===== config.mk =====
export PLATFORM = ihp-sg13g2
export DESIGN_NAME = rsa_decrypt_stage
export DESIGN_NICKNAME = d
export VERILOG_FILES = /design/src/rtl/rsa_decrypt_stage.sv
export SDC_FILE = /design/constraint.sdc
export NUM_CORES = 1
export LEC_CHECK = 0
export BUFFER_PORTS_ARGS = -buffer_cell sg13g2_buf_2
export CAP_MARGIN = 40
export CORE_MARGIN = 24
export CORE_UTILIZATION = 40
export DETAILED_ROUTE_END_ITERATION = 10
export PLACE_DENSITY = 0.58
export SYNTH_ARGS = -nofsm -noshare
export SYNTH_HDL_FRONTEND = slang
export SYNTH_SLANG_ARGS = --single-unit

===== constraint.sdc =====
create_clock -name clk -period 2.81 [get_ports clk]
set_input_delay 0.4215 -clock clk [delete_from_list [all_inputs] [get_ports clk]]
set_output_delay 0.4215 -clock clk [all_outputs]
set_load 0.01 [all_outputs]

===== src/rtl/rsa_decrypt_stage.sv =====
// rsa_decrypt_stage: byte-serial RSA decryption, plaintext = c^D_EXP mod N_MOD.
// Right-to-left square-and-multiply. Each modular product uses an MSB-first
// interleaved shift-add reducer, so there is no wide multiplier or divider.
// Optional feature macro: RSA_DEC_OVERRUN_EN (sticky overrun flag for dropped bytes).
module rsa_decrypt_stage #(
  parameter int unsigned WIDTH     = 8,
  parameter int unsigned EXP_WIDTH = 8,
  parameter int unsigned N_MOD     = 143,
  parameter int unsigned D_EXP     = 103
) (
  input  logic             clk,
  input  logic             reset,
  input  logic             in_valid,
  input  logic [WIDTH-1:0] in_data,
  output logic             in_ready,
  output logic             out_valid,
  output logic [WIDTH-1:0] out_data,
  input  logic             out_ready,
  output logic             out_err,
  output logic             overrun
);

  localparam int unsigned KW = (EXP_WIDTH > 1) ? $clog2(EXP_WIDTH) : 1;
  localparam int unsigned JW = (WIDTH > 1) ? $clog2(WIDTH) : 1;

  localparam logic [WIDTH:0]     NMod = (WIDTH + 1)'(N_MOD);
  localparam logic [EXP_WIDTH-1:0] DExp = EXP_WIDTH'(D_EXP);

  localparam logic [1:0] StIdle = 2'd0;
  localparam logic [1:0] StMul  = 2'd1;
  localparam logic [1:0] StDone = 2'd2;

  logic [1:0]       state_q;
  logic [WIDTH-1:0] result_q, base_q;
  logic [WIDTH-1:0] acc_r_q, acc_b_q;
  logic [WIDTH-1:0] acc_r_d, acc_b_d;
  logic [KW-1:0]    k_q;
  logic [JW-1:0]    j_q;
  logic [WIDTH-1:0] out_data_q;
  logic             out_err_q;
  logic             last_j, last_k;

  // One reducer step: acc = (2*acc + bit*a) mod N, valid because acc, a < N.
  function automatic logic [WIDTH-1:0] mod_step(input logic [WIDTH-1:0] acc,
                                                input logic [WIDTH-1:0] a,
                                                input logic             b);
    logic [WIDTH:0] t;
    t = {acc, 1'b0};
    if (t >= NMod) t = t - NMod;
    if (b) begin
      t = t + {1'b0, a};
      if (t >= NMod) t = t - NMod;
    end
    return t[WIDTH-1:0];
  endfunction

  // Both products walk the bits of base: R = result*base, B = base*base.
  always_comb begin
    acc_r_d = mod_step(acc_r_q, result_q, base_q[j_q]);
    acc_b_d = mod_step(acc_b_q, base_q, base_q[j_q]);
    last_j  = (j_q == '0);
    last_k  = (k_q == KW'(EXP_WIDTH - 1));
  end

  // Control FSM and datapath registers.
  always_ff @(posedge clk or negedge reset) begin
    if (!reset) begin
      state_q    <= StIdle;
      result_q   <= '0;
      base_q     <= '0;
      acc_r_q    <= '0;
      acc_b_q    <= '0;
      k_q        <= '0;
      j_q        <= '0;
      out_data_q <= '0;
      out_err_q  <= 1'b0;
    end else begin
      case (state_q)
        StIdle: begin
          if (in_valid) begin
            out_data_q <= '0;
            if ({1'b0, in_data} >= NMod) begin
              out_err_q <= 1'b1;
              state_q   <= StDone;
            end else begin
              out_err_q <= 1'b0;
              result_q  <= WIDTH'(1);
              base_q    <= in_data;
              acc_r_q   <= '0;
              acc_b_q   <= '0;
              k_q       <= '0;
              j_q       <= JW'(WIDTH - 1);
              state_q   <= StMul;
            end
          end
        end
        StMul: begin
          if (last_j) begin
            if (DExp[k_q]) result_q <= acc_r_d;
            base_q  <= acc_b_d;
            acc_r_q <= '0;
            acc_b_q <= '0;
            k_q     <= k_q + 1'b1;
            j_q     <= JW'(WIDTH - 1);
            if (last_k) begin
              out_data_q <= DExp[k_q] ? acc_r_d : result_q;
              state_q    <= StDone;
            end
          end else begin
            acc_r_q <= acc_r_d;
            acc_b_q <= acc_b_d;
            j_q     <= j_q - 1'b1;
          end
        end
        StDone: begin
          if (out_ready) state_q <= StIdle;
        end
        default: state_q <= StIdle;
      endcase
    end
  end

  assign in_ready  = (state_q == StIdle);
  assign out_valid = (state_q == StDone);
  assign out_data  = out_data_q;
  assign out_err   = out_err_q;

`ifdef RSA_DEC_OVERRUN_EN
  logic overrun_q;

  // Sticky flag: a byte was presented while the stage could not take it.
  always_ff @(posedge clk or negedge reset) begin
    if (!reset) begin
      overrun_q <= 1'b0;
    end else if (in_valid && !in_ready) begin
      overrun_q <= 1'b1;
    end
  end

  assign overrun = overrun_q;
`else
  assign overrun = 1'b0;
`endif

endmodule


* Word-level counts from Yosys, hierarchy flattened
Memory sizes are Yosys's and may differ from the RTL's.
Cells that the tools add are included.
** Cells by class
- Add/sub/neg operators :: 8
- Equality and inequality tests :: 8
- Magnitude comparators :: 7
- Muxes and demuxes :: 43
- Reduce and logical (&&, ||, !) cells :: 8
** Operators with widths (number)
- 2-to-1 mux 8 bit :: 18
- one-hot mux 8 bit (2 select lines) :: 5
- greater-or-equal comparator 9 x 8 -> 1 bit, second input constant :: 4
- adder 9 x 8 -> 9 bit :: 2
- 2-to-1 mux 3 bit :: 6
- 2-to-1 mux 9 bit :: 2
- subtractor 9 x 8 -> 9 bit, second input constant :: 2
- subtractor 8 bit, second input constant :: 2
- one-hot mux 3 bit (2 select lines) :: 2
- AND reduction 4 bit :: 3
- 2-to-1 mux 2 bit :: 5
- greater-or-equal comparator 8 bit, second input constant :: 1
- less-than comparator 3 x 4 -> 1 bit, second input constant :: 2
- inequality test 2 bit, second input constant :: 4
- one-hot mux 2 bit (3 select lines) :: 1
- adder 3 x 1 -> 3 bit, second input constant :: 1
- binary-select mux 1 bit (select 3 bit) :: 1
- equality test 3 bit, second input constant :: 1
- zero test 3 bit :: 1
- 2-to-1 mux 1 bit :: 3
- AND reduction 3 bit :: 1
- subtractor 3 x 1 -> 3 bit, second input constant :: 1
- equality test 2 x 1 -> 1 bit, second input constant :: 1
- equality test 2 bit, second input constant :: 1
- 4 further kinds :: 4
** Word-level totals
- ROM bits :: 8
- Logic and storage cells :: 84
- Bits of input ports :: 12
- Memories :: 1
- Flip-flop bits (word level) :: 49
** Memory list
- (name not given) :: depth 8, width 1, read ports 1, clocked after memory_dff 0, write ports 0, line 106 : out_data_q <= DExp[k_q] ? acc_r_d : result_q;

* Depth between registers and ports, before layout
Gate-level depths: netlist of the first run.
- Word-level depth :: 10
- Gate-level depth with buffers :: 16
- Gate-level depth less buffers :: 12

* Worst setup path after synthesis of the first run
OpenSTA, ideal clock, no wires.
- Kind :: register -> register
- Start point :: reg acc_b_q[5]
- End point :: reg base_q[2]
- Setup time :: 0.132 ns
- Arrival :: 2.109 ns
- Slack :: 0.569 ns
- Buffers on the path :: 2
- Data required time :: 2.678 ns
- Cell stages (with the launch flop) :: 15
- Cell sequence :: dfrbpq_1 -> buf_16 -> nor4_2 -> nor4_1 -> or3_1 -> a221oi_1 -> buf_4 -> a21oi_2 -> o21ai_1 -> xnor2_1 -> o21ai_1 -> mux2_1 -> nor4_2 -> or4_1 -> nand4_1
** On the way
- Longest elaborated chain between the ends :: 8
- Elaborated cells between the ends (all ways) :: 10
- Classes of those cells :: 3 x add/sub; 2 x order compare; 5 x mux
** Ends and longest elaborated chain
- start, declared :: line 35 : logic [WIDTH-1:0] acc_r_q, acc_b_q;
- start signal, assigned :: line 72 : acc_b_q <= '0;
- start signal, assigned :: line 90 : acc_b_q <= '0;
- start signal, assigned :: line 102 : acc_b_q <= '0;
- subtractor 9 x 8 -> 9 bit or greater-or-equal comparator 9 x 8 -> 1 bit (tied branches) :: line 49 : if (t >= NMod) t = t - NMod;
- 2-to-1 mux 9 bit * :: line 49
- adder 9 x 8 -> 9 bit :: line 51 : t = t + {1'b0, a};
- greater-or-equal comparator 9 x 8 -> 1 bit or subtractor 8 bit (tied branches) :: line 52 : if (t >= NMod) t = t - NMod;
- 2-to-1 mux 8 bit :: line 52
- 2-to-1 mux 8 bit * :: line 50 : if (b) begin
- 2-to-1 mux 8 bit * :: line 98 : if (last_j) begin
- one-hot mux 8 bit (2 select lines) * :: line 78 : case (state_q)
- end signal, assigned :: line 88 : base_q <= in_data;
- end, declared :: line 34 : logic [WIDTH-1:0] result_q, base_q;
Mark *: on every way between the ends. The rest lies on a longest branch, timed or not. The select of a mux whose other input is x is not followed.
A chain may end at the register's enable or synchronous reset.

* Worst setup path after layout of the first run
- Start point :: reg acc_b_q[7]
- End point :: reg acc_b_q[5]
** On the way
- Longest elaborated chain between the ends :: 8
- Elaborated cells between the ends (all ways) :: 10
- Classes of those cells :: 3 x add/sub; 2 x order compare; 5 x mux
** Ends and longest elaborated chain (line)
- subtractor 9 x 8 -> 9 bit or greater-or-equal comparator 9 x 8 -> 1 bit (tied branches) :: 49
- 2-to-1 mux 9 bit * :: 49
- adder 9 x 8 -> 9 bit :: 51
- greater-or-equal comparator 9 x 8 -> 1 bit or subtractor 8 bit (tied branches) :: 52
- 2-to-1 mux 8 bit :: 52
- 2-to-1 mux 8 bit * :: 50
- 2-to-1 mux 8 bit * :: 98
- one-hot mux 8 bit (2 select lines) * :: 78
Mark *: on every way between the ends. The rest lies on a longest branch, timed or not.

==> results of run 1 <==
-- stage by stage --
stage | std cells | setup WS (ns) | utilization (%) | area, um^2 | hold WS [ns]
6_report | 699 | 0.1881 | 43.38 | 8823 | 0.2822
5_1_grt | 699 | 0.02440 | 43.38 | 8823 | 0.3064
4_1_cts | 693 | 0.1459 | 42.96 | 8738 | 0.2853
3_5_place_dp | 677 | 0.1608 | 41.73 | 8488 | 0.2765
3_3_place_gp | 677 | 0.2454 | 41.73 | 8488 | 0.2749
2_1_floorplan | 669 | 0.5694 | - | 8479 | 0.2768
-- layout by cell type (no fill, tap or decap), drive strengths merged --
master  Yosys  routed
nand2b      7       7
o21ai      90      90
a21oi      40      40
nand3b      4       4
a21o       17      17
mux4        2       2
and2       15      15
inv        35      42
a221oi     17      17
nor2       44      44
or2         9       9
buf        67      90
nor4       25      25
xnor2      22      22
or3        10      10
mux2       16      16
and4        6       6
nand2      79      79
nand4      15      15
nor3       26      26
xor2        4       4
or4         5       5
dfrbpq     49      49
nand3      28      28
nor2b       9       9
and3       15      15
tielo       1       1
a22oi      12      12
-- cell usage after synthesis (all sizes together), types with 22 or more instances --
library cell	instances
nand3	28
nor4	25
xnor2	22
o21ai	90
buf	67
nand2	79
inv	35
a21oi	40
nor3	26
dfrbpq	49
nor2	44
-- power breakdown --
group	total [mW]	switching (mW)	internal [mW]
clock	0.425	0.181	0.243
sequential	1.59	0.246	1.34
combinational	3.09	1.89	1.20
-- routing by layer --
layer   track usage (%)  wire length, um
Metal4          0.07198              806
Metal5                0               12
Metal3            9.767             7656
Metal2            17.32            10190
-- sequential cells by signal, indices dropped and copies added, names as in the netlist --
| signal | flops |
|---|---|
| acc_b_q | 8 |
| base_q | 8 |
| state_q | 2 |
| j_q | 3 |
| acc_r_q | 8 |
| result_q | 8 |
| k_q | 3 |
| out_data | 8 |
| out_err | 1 |
-- logic make-up (layout without fill, tap and decap cells) --
group	Yosys count	count (layout)	share of synthesized area, %
flops	49	49	28.31
compound gates	176	176	21.05
buf+inv	102	132	9.095
xor+xnor	26	26	4.451
mux	18	18	4.323
other cells	1	1	0.08560
simple gates	297	297	32.68
-- layout make-up --
class / instances / area, um^2 / area share, %
Tie cell: 1 / 7.258 / 0.08225
Inverter: 35 / 192.3 / 2.180
Clock inverter: 7 / 38.10 / 0.4318
Sequential cell: 49 / 2400 / 27.21
Timing Repair Buffer: 81 / 636.9 / 7.218
Multi-Input combinational cell: 517 / 5336 / 60.48
Clock buffer: 9 / 212.3 / 2.406
-- worst register-to-register path, stage by stage (launching register included) --
cell      delay, ns
dfrbpq_1       0.25
buf_1          0.13
o21ai_1        0.08
buf_2          0.11
nor4_2         0.15
or3_1          0.16
a221oi_1       0.08
buf_1          0.16
buf_1          0.11
a221oi_1       0.21
or2_1          0.14
nand4_1        0.15
nand4_1        0.10
mux2_1         0.20
or4_1          0.22
and4_1         0.12
or3_1          0.14
-- path summary, 6_finish.rpt --
path                                         startpoint                       to  slack (ns)  depth (start not counted)
worst max-delay path             acc_b_q[7]$_DFFE_PN0P_   acc_b_q[5]$_DFFE_PN0P_        0.19                         16
worst min register to register  out_data[7]$_DFFE_PN0P_  out_data[7]$_DFFE_PN0P_        0.28                          2
worst min-delay path            out_data[7]$_DFFE_PN0P_  out_data[7]$_DFFE_PN0P_        0.28                          2
min in group asynchronous                         reset  out_data[2]$_DFFE_PN0P_        0.48                          1
max in group asynchronous                         reset  result_q[4]$_DFFE_PN0P_        1.76                          3
worst max register to register   acc_b_q[7]$_DFFE_PN0P_   acc_b_q[5]$_DFFE_PN0P_        0.19                         16
-- timing repair --
action	CTS	global route
setup buffers	0	6
endpoints found under the setup margin	0	8
hold buffers	0	0
gates resized for setup	0	6
==> run metrics, run 1 <==
fmax 381.4 MHz; I/O pins 24; First DRT Iteration DRCs 353; vias 4904; post-route ant nets 0; CP max stage delay 0.25 ns; Initial Util 41.68%; fill count 1263; die area 37480 um^2; fin. max-slew vios 0; Setup crit start kind flip-flop; post-synth top area share 28.31%; Final TNS setup 0 ns; first-pass GRT wire length 29040 um; DRC viols 0; Power, Total 5.103 mW; Worst Setup End Kind flip-flop; Die Y 193.6 um; CP Cell Sequence buf_1, o21ai_1, buf_2, nor4_2, or3_1, a221oi_1, buf_1, buf_1, a221oi_1, or2_1, nand4_1, nand4_1, mux2_1, or4_1, and4_1, or3_1; final WL 18670 um; CP delay by family, top simple AND/OR/NAND/NOR gates; Max clock buf depth 2; crit path DAT 2.68 ns; # clock sinks 49; CP max FO 7; critical path class flip-flop to flip-flop; worst-margin pin slew 0.4657 ns; Antenna Cells 0; Core Box Area 20340 um^2; Post-DP HPWL 15050 um; leakage power 758.5 nW; Critical-path top delay cell dfrbpq_1; gr ovfl total 0; Max-slew headroom 81.43%; Crit path required time 2.87 ns; Post-Synthesis Net Count 681; mapped cell area 8479 um^2; RSZ-0062 raised after global routing false; worst skew pair latency 0.17 ns; Final Critical Period 2.622 ns; Syn Inst Count 669; buffer and inverter count on the worst path 4; Period Utilization, post-route 93.30%; gpl congestion 0.4375; number of global-route vias before repair 4605; cell taking the most area after synthesis dfrbpq_1; Layout area overhead 4.066%; TritonCTS clock tree built; Tapcell Cnt 0; wire length per cell 26.71 um; Clock Pin Slew Worst Setup and Hold Paths 0.03 ns; max_cap viols 0; ratio of cells with drive above 1 in the final layout 7.439%; ranking of synthesized cells by area dfrbpq_1 (28%), o21ai_1 (9.6%), nand2_1 (6.8%), buf_1 (4.3%), a21oi_1 (4.1%); Die X 193.6 um; largest net degree at the start of global routing 9; Row Count 37; I/O Buffers 22; cts bufs inserted 9; Avg Vias per Cell 7.016; Hold Crit Class flip-flop to flip-flop; final-report hold violation count 0; H-tree depth 3; clk_skew 0.002941 ns; peak supply drop 7.315 mV; sequential cell area fraction in the yosys report 28.31%; Synth Area per Inst 12.67 um^2; YS warnings 1; Pre-antenna DRT Iters 5; main flop type after synthesis dfrbpq_1; clock root buffer buf_8; max-fanout violation count 0; antenna violations before repair 0; nets 706; PD cells 578.4 nW/um^2; crit-path most repeated cell buf_1; Final setup viols 0; Unique masters post-synth 36; synthesis-stage register bit count 49; Total GRT Usage 6.578%; status complete, no violations
Note: power is estimated with default switching activity, not from simulation.
==> inputs of run 2 (changes only) <==
Settings changed: BUFFER_PORTS_ARGS -buffer_cell sg13g2_buf_2 to unset, DONT_BUFFER_PORTS set to 1, PLACE_DENSITY 0.58 to 0.57, SETUP_SLACK_MARGIN set to 0.15.
==> run 2 against run 1 <==
Sequential share of layout area fell by 0.080 points. Setup slack improved by 0.059 ns. Maximum frequency rose by 2.3%. Worst hold slack improved by 0.025 ns. Cell area grew 0.37%. First-iteration DRC count rose by 5.7%. Clock skew increased by 0.00071 ns. Via count up 0.45%. Non-clock buffer count shrank 4. Die area did not move. Critical endpoint unchanged.
==> run metrics, run 2 (same netlist as run 1, synthesis figures left out) <==
max_cap viols 0; Max clock buf depth 2; commonest non-fill, non-tap cell in the layout o21ai_1; TritonCTS clock tree built; largest net degree at the start of global routing 50; GR peak layer Metal2; vias 4926; Die Y 193.6 um; nets 702; fin cells 695; Antenna Cells 0; most frequent cells in the layout o21ai_1 (90), nand2_1 (77), buf_1 (62); fill count 1302; Final TNS setup 0 ns; gr ovfl total 0; footprint of the multi-input gates 5378 um^2; crit path DAT 2.62 ns; I/O pins 24; wire length per cell 27.23 um; Post-DP HPWL 14740 um; critical path class flip-flop to flip-flop; hold_buf cts 0; hold depth 2; first-pass GRT wire length 28890 um; Initial Util 41.68%; Critical-path top delay cell or4_1; worst skew pair latency 0.17 ns; post-route ant nets 0; fmax 390.2 MHz; RSZ-0062 raised after global routing false; status complete, no violations; worst reg-to-reg path cell count 16; Max-slew headroom 83.61%; Crit path required time 2.87 ns; Hold Crit Class flip-flop to flip-flop; worst-margin pin slew 0.4110 ns; antenna violations before repair 0; CP max stage delay 0.27 ns; Die X 193.6 um; cell area after layout 8856 um^2; DRC viols 0; Clock Pin Slew Worst Setup and Hold Paths 0.03 ns; Setup crit start kind flip-flop; # clock sinks 49; placed cell areas 8256 um^2; Worst Setup End Kind flip-flop; Tapcell Cnt 0; fin. max-slew vios 0; Layout area overhead 4.451%; Pre-antenna DRT Iters 5; Period Utilization, post-route 91.21%; First DRT Iteration DRCs 373; final-report hold violation count 0; clock root buffer buf_8; final WL 18920 um; number of global-route vias before repair 4460; CP Cell Sequence buf_8, buf_2, nor2_2, a221oi_1, buf_1, buf_1, or4_1, buf_2, a221oi_1, or2_1, nand4_1, nand4_1, mux2_1, o21ai_1, and4_1, or3_1; FF+latch area 2402 um^2; CP max FO 7; Avg Vias per Cell 7.088; placed cells 651; Final Critical Period 2.563 ns; Row Count 37; grt Metal2 use 18.20%; gpl congestion 0.4486; max-fanout violation count 0; cts bufs inserted 9; die area 37480 um^2; GR Util Metal4 0.08397%; I/O Buffers 0; Total GRT Usage 6.620%; ratio of cells with drive above 1 in the final layout 7.050%; Final setup viols 0; Core Box Area 20340 um^2; H-tree depth 3; clk_skew 0.003654 ns; Metal3 usage 9.224%
-- run 2: changes by cell type in the layout (fill, tap and decap cells not counted), moves of 4 or more --
cell,before,now
nor3_2,0,4
buf_2,27,11
buf_1,54,62
nor3_1,26,22
-- run 2: area by class of cell --
type | instances | share of cell area, %
multi-input cells | 517 | 60.73
repair buffers | 77 | 7.068
clock inverters | 7 | 0.4302
tie cells | 1 | 0.08195
inverters | 35 | 2.172
clock buffers | 9 | 2.397
flip-flops and latches | 49 | 27.13
-- run 2: path summary, 6_finish.rpt --
| path | end | slack [ns] | from |
|---|---|---|---|
| worst max-delay path | acc_b_q[5]$_DFFE_PN0P_ | 0.25 | acc_b_q[3]$_DFFE_PN0P_ |
| worst min-delay path | k_q[2]$_DFFE_PN0P_ | 0.31 | k_q[2]$_DFFE_PN0P_ |
| worst max register to register | acc_b_q[5]$_DFFE_PN0P_ | 0.25 | acc_b_q[3]$_DFFE_PN0P_ |
| worst min register to register | k_q[2]$_DFFE_PN0P_ | 0.31 | k_q[2]$_DFFE_PN0P_ |
| max in group asynchronous | acc_r_q[5]$_DFFE_PN0P_ | 2.42 | reset |
| min in group asynchronous | result_q[3]$_DFFE_PN0P_ | 0.35 | reset |
-- run 2: routing by layer --
metal	vias to the layer above	share of wire, %	wire length [um]
Metal3	171	39	7375
Metal2	2298	56	10660
Metal5	-	0	0
Metal4	0	4.7	885
Metal1	2457	-	-
-- run 2: worst max-delay path, delay by kind of cell, from the launching register on --
| kind | cells | cell delay [ns] |
|---|---|---|
| AND/OR/NAND/NOR | 7 | 1.01 |
| multiplexers | 1 | 0.19 |
| buffers and inverters | 5 | 0.48 |
| AO/OA/AOI/OAI | 3 | 0.55 |
| flip-flops | 1 | 0.22 |
-- run 2: per-stage QoR --
stage	hold slack [ns]	utilization, %	worst slack, ns
2_1_floorplan	0.2768	-	0.5694
3_3_place_gp	0.2963	40.59	0.09590
3_5_place_dp	0.3010	40.59	0.04182
4_1_cts	0.3091	41.89	0.1521
5_1_grt	0.3304	43.54	0.1183
6_report	0.3068	43.54	0.2470
-- run 2: repair_timing --
action	in CTS	in global routing
setup endpoints to repair	2	20
pin swaps	3	19
gates resized for setup	0	25
setup buffers	2	26
Power of run 2 is not shown: default switching activity piles up to over one toggle a cycle in this logic, so the estimate is an artifact.
==> inputs of run 3 (changes only) <==
Settings changed: ABC_AREA set to 1, CORE_ASPECT_RATIO set to 1.4.
==> run 3 against run 2 <==
Register-to-register slack better by 0.36 ns. Cell area fell by 27%. Global-route usage is 1.2 points lower. Clock-buffer cell count is the same. Synthesized cell count decreased by 28%. Wire length down 39%. Non-clock buffer count is 61 lower. Critical endpoint is now out_data[1]$_DFFE_PN0P_. Highest routed layer is now Metal5. Core utilization down 0.62 points. Critical path depth grew 9.
==> run metrics, run 3 <==
Final Critical Period 2.202 ns; first-pass GRT wire length 18730 um; ratio of cells with drive above 1 in the final layout 11.80%; Unique masters post-synth 28; count leader, synth nand2_1; Avg Vias per Cell 6.094; cts bufs inserted 9; Die X 153.2 um; R2R setup slack 0.61 ns; Tapcell Cnt 0; number of global-route vias before repair 3030; die area 29930 um^2; CP max stage delay 0.23 ns; worst reg-to-reg path cell count 25; Total GRT Usage 5.413%; fmax 454.0 MHz; hold_buf cts 0; post-route ant nets 0; Crit path required time 2.87 ns; Die Y 195.3 um; largest net degree at the start of global routing 50; Post-Synthesis Net Count 491; crit path DAT 2.26 ns; ranking of synthesized cells by area dfrbpq_1 (39%), nand2_1 (12%), nand2_2 (6.7%), o21ai_1 (6.1%), a21oi_1 (5.1%); gr ovfl total 0; hold depth 2; Worst Setup End Kind flip-flop; status complete, no violations; sequential cell area fraction in the yosys report 38.71%; Initial Util 41.07%; post-synth top area share 38.71%; Clock Pin Slew Worst Setup and Hold Paths 0.03 ns; TritonCTS clock tree built; Antenna Cells 0; max_cap viols 0; clock root buffer buf_8; crit-path most repeated cell nand2_2; Final setup viols 0; worst skew pair latency 0.18 ns; Core Box Area 15100 um^2; post-CTS setup buffers 0; fin. max-slew vios 0; mapped cell area 6202 um^2; main flop type after synthesis dfrbpq_1; Hold Crit Class flip-flop to flip-flop; H-tree depth 3; Post-DP HPWL 8968 um; most frequent cells in the layout nand2_1 (101), inv_1 (64), dfrbpq_1 (49); Syn Inst Count 479; vias 3047; Layout area overhead 4.506%; CP delay by family, top simple AND/OR/NAND/NOR gates; wire length per cell 22.91 um; final WL 11450 um; max-fanout violation count 0; antenna violations before repair 0; YS warnings 1; Setup crit start kind flip-flop; Period Utilization, post-route 78.38%; RSZ-0062 raised after global routing false; post-CTS resize count 0; Commonest cells post-synth nand2_1 (101), inv_1 (57), dfrbpq_1 (49), o21ai_1 (42), nand2_2 (38); Synth Area per Inst 12.95 um^2; worst-margin pin slew 0.3283 ns; nets 507; First DRT Iteration DRCs 144; gpl congestion 0.4697; Stages on worst setup path 25; DRC viols 0; Pre-antenna DRT Iters 4; I/O Buffers 0; I/O pins 24; final-report hold violation count 0; Max-slew headroom 86.91%; critical path class flip-flop to flip-flop; fill count 970; clk_skew 0.003553 ns; commonest non-fill, non-tap cell in the layout nand2_1; # clock sinks 49; CP max FO 5; synthesis-stage register bit count 49; Final TNS setup 0 ns; Row Count 38; Max clock buf depth 2; buffer and inverter count on the worst path 0; cell taking the most area after synthesis dfrbpq_1; Critical-path top delay cell dfrbpq_1
run 3: cell families (layout without fill, tap and decap cells):
family	Yosys count	after routing	share of synthesized area, %
buffers and inverters	71	92	6.934
muxes	1	1	0.2926
xor gates and xnor gates	38	38	8.895
other	1	1	0.1170
AOI/OAI and AO/OA	92	92	14.13
and+or+nand+nor	227	227	30.93
DFF	49	49	38.71
run 3: metrics by stage:
stage	instance area (um^2)	worst slack (ns)	hold slack (ns)	util (%)	std cells
after CTS	6481	0.6046	0.3094	42.92	500
after global placement	6231	0.6419	0.2974	41.26	484
after detailed placement	6231	0.6215	0.2998	41.26	484
after global routing	6481	0.3644	0.3280	42.92	500
final	6481	0.6076	0.3087	42.92	500
after floorplan	6202	0.9676	0.2782	-	479
run 3: tightest hold or removal path: stages, from the launching register on:
cell      delay (ns)
dfrbpq_1        0.18
inv_1           0.04
a22oi_1         0.05
run 3: cell type report:
type | count | area, um^2 | area share, %
Clock buffer | 9 | 212.3 | 3.275
Clock inverter | 7 | 38.10 | 0.5879
Inverter | 60 | 342.9 | 5.291
Multi-Input combinational cell | 358 | 3364 | 51.90
Sequential cell | 49 | 2400 | 37.04
Tie cell | 1 | 7.258 | 0.1120
Timing Repair Buffer | 16 | 116.1 | 1.792
run 3: routing by layer:
metal | track usage, % | routed length, um
Metal2 | 14.67 | 6619
Metal3 | 7.744 | 4600
Metal4 | 0 | 223
Metal5 | 0 | 10
run 3: final timing paths:
| kind | startpoint | to |
|---|---|---|
| max reg2reg | acc_r_q[3]$_DFFE_PN0P_ | out_data[1]$_DFFE_PN0P_ |
| min in group asynchronous | reset | result_q[7]$_DFFE_PN0P_ |
| max in group asynchronous | reset | base_q[0]$_DFFE_PN0P_ |
| max | acc_r_q[3]$_DFFE_PN0P_ | out_data[1]$_DFFE_PN0P_ |
| min reg2reg | k_q[2]$_DFFE_PN0P_ | k_q[2]$_DFFE_PN0P_ |
| min | k_q[2]$_DFFE_PN0P_ | k_q[2]$_DFFE_PN0P_ |
Power of run 3 is left out for the same reason.
